--- src/rtl/cic_sample_fifo.sv ---
// Output stage behind the CIC decimator: scales each captured sample by a runtime right shift with
// unsigned saturation, then buffers it in a first-word-fall-through FIFO with a valid/ready drain.
module cic_sample_fifo #(
   parameter int unsigned IN_W       = 32,
   parameter int unsigned OUT_W      = 16,
   parameter int unsigned DEPTH_LOG2 = 4
) (
   input  logic                  clk,
   input  logic                  rst,
   input  logic [IN_W-1:0]       in_data,
   input  logic                  in_rdy,
   input  logic [4:0]            shift,
   output logic [OUT_W-1:0]      m_data,
   output logic                  m_valid,
   input  logic                  m_ready,
   output logic [DEPTH_LOG2:0]   level,
   output logic                  overflow,
   input  logic                  clr_ovf
);

   localparam int unsigned DEPTH = 1 << DEPTH_LOG2;
   localparam int unsigned PW    = DEPTH_LOG2 + 1;

   logic [IN_W-1:0]  shifted;
   logic [OUT_W-1:0] scaled;

   logic [OUT_W-1:0] stg_q;
   logic             stg_vld_q;

   logic [PW-1:0]    wr_ptr_q, wr_ptr_d;
   logic [PW-1:0]    rd_ptr_q, rd_ptr_d;
   logic [PW-1:0]    level_q, level_d;
   logic             ovf_q, ovf_d;

   logic [OUT_W-1:0] mem [DEPTH];

   logic             full, empty, push, pop, drop;

   // Any bit set above the output width means the value does not fit: clamp to all ones.
   assign shifted = in_data >> shift;
   assign scaled  = (|shifted[IN_W-1:OUT_W]) ? {OUT_W{1'b1}} : shifted[OUT_W-1:0];

   always_ff @(posedge clk or negedge rst) begin
      if (!rst) begin
         stg_q     <= '0;
         stg_vld_q <= 1'b0;
      end else begin
         stg_vld_q <= in_rdy;
         if (in_rdy) begin
            stg_q <= scaled;
         end
      end
   end

   assign full  = (wr_ptr_q[PW-1] != rd_ptr_q[PW-1]) &&
                  (wr_ptr_q[PW-2:0] == rd_ptr_q[PW-2:0]);
   assign empty = (wr_ptr_q == rd_ptr_q);

   // A pop on the same edge frees the head slot, so a full FIFO can still accept the write.
   assign pop  = !empty && m_ready;
   assign push = stg_vld_q && (!full || pop);
   assign drop = stg_vld_q && full && !pop;

   always_comb begin
      wr_ptr_d = wr_ptr_q;
      rd_ptr_d = rd_ptr_q;
      level_d  = level_q;
      ovf_d    = ovf_q;
      if (push) begin
         wr_ptr_d = wr_ptr_q + PW'(1);
      end
      if (pop) begin
         rd_ptr_d = rd_ptr_q + PW'(1);
      end
      unique case ({push, pop})
         2'b10:   level_d = level_q + PW'(1);
         2'b01:   level_d = level_q - PW'(1);
         default: level_d = level_q;
      endcase
      if (drop) begin
         ovf_d = 1'b1;
      end else if (clr_ovf) begin
         ovf_d = 1'b0;
      end
   end

   always_ff @(posedge clk or negedge rst) begin
      if (!rst) begin
         wr_ptr_q <= '0;
         rd_ptr_q <= '0;
         level_q  <= '0;
         ovf_q    <= 1'b0;
      end else begin
         wr_ptr_q <= wr_ptr_d;
         rd_ptr_q <= rd_ptr_d;
         level_q  <= level_d;
         ovf_q    <= ovf_d;
      end
   end

   always_ff @(posedge clk) begin
      if (push) begin
         mem[wr_ptr_q[PW-2:0]] <= stg_q;
      end
   end

   // Gate the head so reset and empty present zero instead of stale memory.
   assign m_valid  = !empty;
   assign m_data   = empty ? '0 : mem[rd_ptr_q[PW-2:0]];
   assign level    = level_q;
   assign overflow = ovf_q;

endmodule
--- config.mk ---
export PLATFORM = ihp-sg13g2
export DESIGN_NAME = cic_sample_fifo
export DESIGN_NICKNAME = d
export VERILOG_FILES = /design/src/rtl/cic_sample_fifo.sv
export SDC_FILE = /design/constraint.sdc
export NUM_CORES = 1
export LEC_CHECK = 0
export ABC_AREA = 1
export BUFFER_PORTS_ARGS = -buffer_cell sg13g2_buf_2
export CORE_MARGIN = 25
export CORE_UTILIZATION = 60
export DETAILED_ROUTE_END_ITERATION = 7
export PLACE_DENSITY = 0.81
export SLEW_MARGIN = 20
export SYNTH_ARGS = -nofsm -noshare
export SYNTH_HDL_FRONTEND = slang
export SYNTH_SLANG_ARGS = --single-unit
export TNS_END_PERCENT = 100
--- constraint.sdc ---
create_clock -name clk -period 1.8 [get_ports clk]
set_input_delay 0.09 -clock clk [delete_from_list [all_inputs] [get_ports clk]]
set_output_delay 0.09 -clock clk [all_outputs]
set_load 0.05 [all_outputs]
==> impl_results.md, run 1 <==
- Fin cells: 2320
- Switching Share: 30.2%
- Root buf cell: buf_8
- FF-to-FF Start: wr_ptr_q[2]
- Pre-CTS setup slack: 0.103 ns
- Multi-input gate area: 11700 um^2
- Worst Setup Start Kind: flip-flop
- Crit. End Element: flip-flop
- DR pass1 iterations: 5
- Initial antenna violation count: 0
- Fin. Hold Viols: 0
- Post-detail-place hpwl: 46.9 mm
- R2r setup slk: 0.05 ns
- Core Area: 45200 um^2
- Max Clock Skew: 0.00823 ns
- Peak VDD IR: 29.7 mV
- Slowest stage delay, CP: 0.35 ns
- Syn avg cell area: 15.1 um^2
- Seq/Total Area, Yosys: 51.3%
- Post-synthesis cell type count: 31
- DRC: 0
- Slowest cell on crit path: nand2_2
- Global route overflow: 0
- Max-fanout violation count: 0
- Drt initial violations: 874
- Number of global-route vias before repair: 13.8k
- Die area: 70000 um^2
- WS Path Type: reg -> reg
- Final Max Slew Viols: 0
- Comb pwr share: 31.8%
- I/O pin cnt: 65
- Fin crit period: 1.75 ns
- Max frequency: 571 MHz
- Proportion of layout cells with a drive suffix above 1: 11.7%
- FF+latch area: 14200 um^2
- CP arrival: 1.92 ns
- RR Endpoint: mem[8][15]
- CP cell instances: xnor2_1 -> nand2_1 -> nor2_2 -> nand3b_1 -> and2_2 -> inv_4 -> nor3_2 -> nand2_2 -> buf_1 -> o21ai_1
- Worst-path fanout max: 8
- Vias per inst: 6.10
- FILL cells: 2021
- Yosys reg bits: 289
- Max Cap Viol: 0
- Pin count of the biggest net entering global routing: 9
- PortBufs: 64
- Worst-margin pin slew: 0.353 ns
- Initial Utilization: 61.1%
- Vias post-DR: 14.2k
- LEAKAGE: 969 nW
- Internal power: 19.6 mW
- Std cell rows: 56
- Routed Antenna Nets: 0
- Area grow syn2layout: 20.4%
- Hold Path Class: in -> async
- WP data required: 1.97 ns
- DIE WIDTH: 265 um
- PwrDens: 843 nW/um^2
- Htree depth: 3
- Placed cells: 2252
- Status: finished, final reports clean
- Final Core Density: 73.5%
- Sequential Power Share: 48.4%
- TritonCTS clock tree: built
- Total GRT Usage: 11.6%
- Worst skew pair latency: 0.31 ns
- Fin crit share: 97.3%
- Gate Count Post-Synth: 1831
- Max transition margin: 85.9%
- Post-Syn Area: 27600 um^2
- Worst-path clk slew: 0.03 ns
- Worst setup margin: 0.0477 ns
- R2R cell count: 10
- Clk pwr share: 19.9%
- Die H: 265 um
- WL/cell: 27.0 um
- Yosys warning count: 1
- RD Place Congestion: 0.518
- Tap Cells: 0
- Clk sinks: 289
- Nets: 2359
- Max Buffers Root-to-Sink: 3
- Setup violators final: 0
- Pwr Total: 28.0 mW
- Aggregate routed wire length: 62.5 mm
- N_diodes: 0
- First-pass GRT wire length: 95.0 mm
- Num CTS Buffers: 46
- Switching pwr: 8.45 mW
## flip-flops by register name (all words and copies together) (netlist names)
| signal | cells |
|---|---|
| mem | 256 |
| stg_q | 16 |
| level | 5 |
| rd_ptr_q | 5 |
| wr_ptr_q | 5 |
| overflow | 1 |
| stg_vld_q | 1 |
## area by class of cell
cell class / count / share of cell area [%]
sequential: 289 / 42.6
clock inverter: 1 / 0.0164
timing repair buffer: 330 / 9.07
clock buffer: 50 / 6.23
inverter: 69 / 1.26
multi-input combinational: 1325 / 35.2
tie: 256 / 5.59
## cells in the mapped netlist
cell	count	area share, %
mux2_1	6	0.39
a221oi_1	1	0.053
nor3_2	4	0.24
tiehi	1	0.026
and2_2	1	0.039
nor2_1	15	0.39
buf_2	28	0.92
nand2b_1	128	4.2
and3_2	1	0.046
nand2_1	408	11
xnor2_1	12	0.63
nand3b_1	1	0.046
buf_8	9	0.77
buf_1	97	2.6
and2_1	1	0.033
nand3_1	176	5.8
a21o_1	1	0.046
nor2b_1	6	0.20
xor2_1	3	0.16
nor2_2	6	0.24
inv_4	1	0.039
inv_16	1	0.12
a21oi_1	143	4.7
buf_4	11	0.58
dfrbpq_1	289	51
inv_1	67	1.3
a22oi_1	33	1.3
o21ai_1	308	10
nor3_1	14	0.46
buf_16	2	0.33
nand2_2	57	2.2
## stage by stage
stage | hold slack (ns) | setup TNS (ns) | instance area [um^2]
global placement | 0.226 | 0 | 30600
finish | 0.0262 | 0 | 33200
global route | 0.0181 | -0.610 | 33200
detailed placement | 0.226 | 0 | 30600
floorplan | 0.122 | 0 | 29500
CTS | 0.0105 | -0.0253 | 32900
## power by group through the flow
| stage | clock, mW | combinational (mW) | sequential [mW] |
|---|---|---|---|
| 6_report | 5.57 | 8.90 | 13.5 |
| 5_1_grt | 5.79 | 9.66 | 13.7 |
| 4_1_cts | 5.57 | 8.39 | 13.5 |
| 3_5_place_dp | 0 | 8.02 | 13.6 |
| 3_3_place_gp | 0 | 7.76 | 13.5 |
| 2_1_floorplan | 0 | 5.44 | 13.3 |
## worst max-delay path, delay by kind of cell, from the launching register on
kind | cells | cell delay [ns]
simple gates | 6 | 0.85
buf+inv | 2 | 0.28
flops | 1 | 0.22
xor+xnor | 1 | 0.14
compound gates | 1 | 0.13
## cells by family after synthesis
| group | after synthesis | synth area share [%] |
|---|---|---|
| muxes | 6 | 0.394 |
| xor gates and xnor gates | 15 | 0.789 |
| and+or+nand+nor | 818 | 24.7 |
| other | 1 | 0.0263 |
| buffers and inverters | 216 | 6.63 |
| DFF | 289 | 51.3 |
| AOI/OAI and AO/OA | 486 | 16.2 |
## per-layer routing
| metal | wire [um] | track usage, % | vias up |
|---|---|---|---|
| Metal5 | 122 | 0 | - |
| Metal1 | - | - | 7060 |
| Metal4 | 5010 | 0.747 | 22 |
| Metal3 | 26500 | 18.0 | 629 |
| Metal2 | 30900 | 28.8 | 6444 |
## worst max path at each step
stage	endpoint	startpoint	slack (ns)	cells after the start
after floorplan	m_data[8]	rd_ptr_q[1]	0.31	9
final	mem[8][15]	wr_ptr_q[2]	0.05	10
after global routing	m_data[9]	wr_ptr_q[2]	-0.05	9
after global placement	mem[4][14]	wr_ptr_q[1]	0.18	10
after CTS	m_data[14]	rd_ptr_q[1]	-0.02	11
after detailed placement	stg_q[14]	shift[0]	0.10	13
## cell usage in the layout (no fill, tap or decap), types with 2 or more instances in the layout
cell type,instances
a21oi_1,136
a21oi_2,7
a22oi_1,33
buf_1,199
buf_16,41
buf_2,90
buf_4,22
buf_8,26
dfrbpq_1,287
dfrbpq_2,2
dlygate4sd3_1,2
inv_1,65
inv_2,2
inv_4,2
mux2_1,6
nand2_1,408
nand2_2,57
nand2b_1,128
nand3_1,176
nor2_1,14
nor2_2,7
nor2b_1,6
nor3_1,6
nor3_2,12
o21ai_1,308
tiehi,256
xnor2_1,12
xor2_1,3
## repair_timing
| action | in CTS | in global routing |
|---|---|---|
| gates resized for setup | 33 | 35 |
| pin swaps | 1 | 8 |
| setup buffers | 0 | 15 |
| endpoints found under the setup margin | 16 | 62 |
| hold buffers | 2 | 0 |
| hold endpoints to repair | 2 | 0 |
No activity file was read; power rests on OpenSTA's default activity.
==> inputs of run 2 (changes only) <==
clock period = 1.7 ns   (was 1.8 ns; I/O delays follow)
==> run 2 against run 1 <==
  * Sequential power grew 7%
  * Combinational power grew 16%
  * Highest routed layer unchanged
  * Clock skew grew 0.0018 ns
  * Die area is the same
  * Critical endpoint is now mem[11][4]
==> impl_results.md, run 2 (synthesis gave the netlist of run 1 again) <==
- Fin crit share: 99.7% (was 97.3%)
- RSZ-0062 raised after global routing: true
- Setup TNS: 0 ns (unchanged)
- Peak VDD IR: 22.5 mV (was 29.7 mV)
- RD Place Congestion: 0.507 (was 0.518)
- Worst skew pair latency: 0.31 ns (about the same)
- Number of global-route vias before repair: 13.7k (was 13.8k)
- I/O pin cnt: 65 (unchanged)
- DRC: 0 (unchanged)
- Vias post-DR: 14.6k (was 14.2k)
- WL/cell: 27.8 um (was 27.0 um)
- Setup violators final: 0 (unchanged)
- WS Path Type: reg -> reg (unchanged)
- Nets: 2378 (was 2359)
- Crit. End Element: flip-flop (unchanged)
- Most frequent cells in the layout: 406 x nand2_1, 308 x o21ai_1, 286 x dfrbpq_1 (was 408 x nand2_1, 308 x o21ai_1, 287 x dfrbpq_1)
- Pwr Total: 30.6 mW (was 28.0 mW)
- Routed Antenna Nets: 0 (unchanged)
- Std cell rows: 56 (unchanged)
- Pin count of the biggest net entering global routing: 9 (unchanged)
- PwrDens: 900 nW/um^2 (was 843 nW/um^2)
- Die H: 265 um (unchanged)
- PortBufs: 64 (unchanged)
- Proportion of layout cells with a drive suffix above 1: 14.3% (was 11.7%)
- LEAKAGE: 956 nW (was 969 nW)
- Worst setup margin: 0.00427 ns (was 0.0477 ns)
- Global route overflow: 0 (unchanged)
- First-pass GRT wire length: 95.0 mm (about the same)
- R2R cell count: 12 (was 10)
- Post-detail-place hpwl: 46.2 mm (was 46.9 mm)
- Total GRT Usage: 11.6% (about the same)
- Initial Utilization: 61.1% (unchanged)
- Fin. Hold Viols: 0 (unchanged)
- Core Area: 45200 um^2 (unchanged)
- Fin cells: 2339 (was 2320)
- Fin crit period: 1.70 ns (was 1.75 ns)
- TritonCTS clock tree: built (unchanged)
- CP arrival: 1.86 ns (was 1.92 ns)
- Initial antenna violation count: 0 (unchanged)
- Drt initial violations: 1061 (was 874)
- Aggregate routed wire length: 65.0 mm (was 62.5 mm)
- Pre-CTS setup slack: 0.0111 ns (was 0.103 ns)
- Max frequency: 590 MHz (was 571 MHz)
- Area grow syn2layout: 23.3% (was 20.4%)
- Worst Setup Start Kind: flip-flop (unchanged)
- DIE WIDTH: 265 um (unchanged)
- Num CTS Buffers: 46 (unchanged)
- Htree depth: 3 (unchanged)
- Tap Cells: 0 (unchanged)
- Most common cell after layout, fill and taps aside: nand2_1 (unchanged)
- Final Core Density: 75.3% (was 73.5%)
- Die area: 70000 um^2 (unchanged)
- Worst-margin pin slew: 0.287 ns (was 0.353 ns)
- Max Clock Skew: 0.0100 ns (was 0.00823 ns)
- Max FFs per register: 256 (unchanged)
- Worst-path clk slew: 0.03 ns (about the same)
- Worst hold stages: 3
- Max Cap Viol: 0 (unchanged)
- Clk sinks: 289 (unchanged)
- Placed cells: 2253 (was 2252)
- Max Buffers Root-to-Sink: 3 (unchanged)
- N_diodes: 0 (unchanged)
- Hold Path Class: in -> reg (was in -> async)
- DR pass1 iterations: 5 (unchanged)
- Worst-path fanout max: 8 (unchanged)
- Final Max Slew Viols: 0 (unchanged)
- Vias per inst: 6.23 (was 6.10)
- Max-fanout violation count: 0 (unchanged)
- Max transition margin: 88.5% (was 85.9%)
- Root buf cell: buf_8 (unchanged)
- WP data required: 1.87 ns (was 1.97 ns)
- Status: finished, final reports clean (unchanged)
[run 2: cell count changes in the layout (fill, tap and decap cells not counted), sizes merged]
cell / previous run / this run
buf: 378 / 395
dlygate4sd3: 2 / 4
[run 2: stage by stage]
| step | hold WS (ns) | area, um^2 |
|---|---|---|
| floorplan | 0.117 | 29500 |
| global placement | 0.218 | 30800 |
| detailed placement | 0.215 | 30800 |
| CTS | 0.00905 | 33200 |
| global route | 0.00854 | 34000 |
| finish | 0.0456 | 34000 |
[run 2: worst paths after layout]
path / to / slack (ns) / startpoint
setup / recovery: mem[11][4] / 0.004 / rd_ptr_q[2]
setup reg to reg: mem[11][4] / 0.004 / rd_ptr_q[2]
hold / removal: rd_ptr_q[0] / 0.05 / m_ready
min in group asynchronous: level[1] / 0.34 / rst
max in group asynchronous: stg_q[12] / 0.76 / rst
hold reg to reg: mem[5][1] / 0.28 / mem[5][1]
[run 2: area by class of cell]
type	instances	area (um^2)
Clock buffer	50	2070
Clock inverter	1	5.44
Fill cell	1887	11200
Inverter	69	430
Multi-Input combinational cell	1325	11800
Sequential cell	289	14200
Tie cell	256	1860
Timing Repair Buffer	349	3760
[run 2: what timing repair did]
action / 4_1_cts / 5_1_grt
cloned: 0 / 0
hold buffers: 4 / 0
resized for setup: 65 / 79
pin swaps: 7 / 30
hold endpoints to repair: 5 / 0
setup endpoints to repair: 18 / 203
setup buffers: 3 / 28
[run 2: worst max-delay path, cell delays in order, from the launching register on]
cell      delay [ns]
dfrbpq_1        0.28
xnor2_1         0.14
nand2_1         0.09
nor2_2          0.10
nand3b_1        0.11
and2_2          0.14
inv_4           0.05
nor3_2          0.05
buf_8           0.09
nand2_2         0.07
buf_1           0.25
nand2_1         0.11
o21ai_1         0.07
[run 2: power by group]
group	switching, mW	internal, mW
sequential	1.11	13.2
combinational	6.08	4.27
clock	2.04	3.88
total	9.23	21.4
[run 2: routing by layer]
| metal | track usage (%) | routed length [um] | vias to the layer above |
|---|---|---|---|
| Metal5 | 0 | 27 | - |
| Metal1 | - | - | 7106 |
| Metal3 | 17.7 | 27100 | 707 |
| Metal4 | 0.753 | 5170 | 7 |
| Metal2 | 29.0 | 32700 | 6748 |
==> inputs of run 3 (changes only) <==
BUFFER_PORTS_ARGS = -buffer_cell sg13g2_buf_4   (was -buffer_cell sg13g2_buf_2)
SKIP_LAST_GASP = 1   (was default)
==> run 3 against run 2 <==
  * Routed wire length is 3.3% lower
  * Clock skew down 0.0011 ns
  * Worst hold slack is essentially flat
  * Largest cell class unchanged
==> impl_results.md, run 3 (synthesis gave the netlist of run 1 again) <==
- WHS Endpoint: stg_q[8] (was rd_ptr_q[0])
- Metal4 Routed Length: 4.62 mm (was 5.17 mm)
- Peak VDD IR: 35.2 mV (was 22.5 mV)
- Worst Setup Start Kind: flip-flop (unchanged)
- Std cell rows: 56 (unchanged)
- First-pass GRT wire length: 96.3 mm (was 95.0 mm)
- Max transition margin: 86.4% (was 88.5%)
- Root buf cell: buf_8 (unchanged)
- Core Area: 45200 um^2 (unchanged)
- Aggregate routed wire length: 62.8 mm (was 65.0 mm)
- Clk sinks: 289 (unchanged)
- Max frequency: 608 MHz (was 590 MHz)
- Worst hold stages: 4 (was 3)
- Die area: 70000 um^2 (unchanged)
- Drt initial violations: 1082 (was 1061)
- Proportion of layout cells with a drive suffix above 1: 13.6% (was 14.3%)
- N_diodes: 0 (unchanged)
- RSZ-0062 raised after global routing: true (unchanged)
- Global route overflow: 0 (unchanged)
- Tap Cells: 0 (unchanged)
- Crit. End Element: output pin (was flip-flop)
- Die H: 265 um (unchanged)
- Initial Utilization: 61.1% (unchanged)
- Wire length on Metal2: 31.5 mm (was 32.7 mm)
- Pwr Total: 30.2 mW (was 30.6 mW)
- WS Path Type: reg -> out (was reg -> reg)
- WL/cell: 26.8 um (was 27.8 um)
- Fin. Hold Viols: 0 (unchanged)
- PwrDens: 886 nW/um^2 (was 900 nW/um^2)
- FF-to-FF Start: wr_ptr_q[1] (was rd_ptr_q[2])
- Fin crit period: 1.65 ns (was 1.70 ns)
- Metal3 usage: 18.0% (was 17.7%)
- Total GRT Usage: 11.7% (was 11.6%)
- Worst skew pair latency: 0.31 ns (about the same)
- Routed Antenna Nets: 0 (unchanged)
- Initial antenna violation count: 0 (unchanged)
- Final Core Density: 75.3% (about the same)
- TritonCTS clock tree: built (unchanged)
- Vias per inst: 6.15 (was 6.23)
- LEAKAGE: 954 nW (was 956 nW)
- Max FFs per register: 256 (unchanged)
- Max-fanout violation count: 0 (unchanged)
- Final Max Slew Viols: 0 (unchanged)
- DR pass1 iterations: 5 (unchanged)
- Number of global-route vias before repair: 14.1k (was 13.7k)
- CP arrival: 1.56 ns (was 1.86 ns)
- RD Place Congestion: 0.489 (was 0.507)
- Most common cell after layout, fill and taps aside: nand2_1 (unchanged)
- GR Util Metal2: 29.5% (was 29.0%)
- Worst-path clk slew: 0.03 ns (about the same)
- Max Buffers Root-to-Sink: 3 (unchanged)
- R2R cell count: 11 (was 12)
- Status: finished, final reports clean (unchanged)
- GR peak layer: Metal2 (unchanged)
- DIE WIDTH: 265 um (unchanged)
- RR Endpoint: mem[15][3] (was mem[11][4])
- Post-detail-place hpwl: 47.4 mm (was 46.2 mm)
- Nets: 2380 (was 2378)
- Fin crit share: 96.8% (was 99.7%)
- Htree depth: 3 (unchanged)
- R2r setup slk: 0.08 ns (was 0.004 ns)
- Setup violators final: 0 (unchanged)
- Area grow syn2layout: 23.4% (was 23.3%)
- Cell Area, Placed: 31300 um^2 (was 30800 um^2)
- Max Cap Viol: 0 (unchanged)
- Design Area, Final: 34100 um^2 (was 34000 um^2)
- WP data required: 1.62 ns (was 1.87 ns)
- Worst Hold Launch: shift[4] (was m_ready)
- Worst-path fanout max: 5 (was 8)
- Vias post-DR: 14.4k (was 14.6k)
- Hold Path Class: in -> reg (unchanged)
- Pin count of the biggest net entering global routing: 9 (unchanged)
- GR Layer Usage Metal4: 0.548% (was 0.753%)
- Num CTS Buffers: 46 (unchanged)
- DRC: 0 (unchanged)
- Most frequent cells in the layout: 408 x nand2_1, 308 x o21ai_1, 287 x dfrbpq_1 (was 406 x nand2_1, 308 x o21ai_1, 286 x dfrbpq_1)
- Metal3 WL: 26.6 mm (was 27.1 mm)
- Max Clock Skew: 0.00895 ns (was 0.0100 ns)
- PortBufs: 64 (unchanged)
- I/O pin cnt: 65 (unchanged)
- Worst-margin pin slew: 0.341 ns (was 0.287 ns)
run 3: cell types whose count changed in the layout (fill, tap and decap cells not counted), moves of 11 or more:
cell	previous run	this run
buf_4	31	78
buf_2	102	59
buf_8	57	44
buf_1	164	175
run 3: how the worst max path moves through the flow:
| stage | endpoint | slack (ns) | start | cells past startpoint |
|---|---|---|---|---|
| detailed placement | stg_q[11] | 0.08 | shift[0] | 13 |
| CTS | m_data[11] | -0.0007 | rd_ptr_q[0] | 10 |
| global placement | stg_q[11] | 0.14 | shift[0] | 13 |
| global route | m_data[3] | -0.06 | wr_ptr_q[1] | 9 |
| floorplan | m_data[8] | 0.22 | rd_ptr_q[1] | 9 |
| finish | m_data[3] | 0.05 | wr_ptr_q[1] | 9 |
run 3: repair_timing:
item                       in CTS  in global routing
resized for setup              37                 41
pin swaps                       2                 13
setup buffers                   1                 20
hold buffers                    4                  0
hold endpoints to repair        7                  0
setup endpoints to repair      16                 89
run 3: routing by layer:
layer	vias up	part of all wire, %
Metal1	7107	-
Metal2	6586	50
Metal3	683	42
Metal4	13	7.3
Metal5	-	0.18
run 3: per-stage QoR:
stage | instances | hold slack (ns) | TNS [ns] | setup WS (ns)
floorplan | 2086 | 0.117 | 0 | 0.220
global placement | 2266 | 0.198 | 0 | 0.141
detailed placement | 2266 | 0.199 | 0 | 0.0789
CTS | 2322 | 0.0215 | -0.000713 | -0.000713
global route | 2341 | 0.0232 | -0.429 | -0.0556
finish | 2341 | 0.0460 | 0 | 0.0541
run 3: area by class of cell:
cell class | count | area, um^2
fill | 1899 | 11100
clock inverter | 1 | 5.44
timing repair buffer | 351 | 3830
clock buffer | 50 | 2070
sequential | 289 | 14200
tie | 256 | 1860
inverter | 69 | 417
multi-input combinational | 1325 | 11700
run 3: worst max-delay path, stage by stage (launching register included):
cell and delay (ns):
dfrbpq_1 0.24, xnor2_1 0.12, nand2_1 0.08, nor2_2 0.09
nand2_2 0.12, inv_1 0.12, buf_1 0.20, nor3_1 0.08
buf_1 0.09, buf_4 0.11
run 3: report_power, final:
group / total, mW / internal [mW] / switching, mW
sequential: 14.4 / 13.2 / 1.13
combinational: 9.93 / 4.05 / 5.89
clock: 5.89 / 3.88 / 2.01
total: 30.2 / 21.2 / 9.03
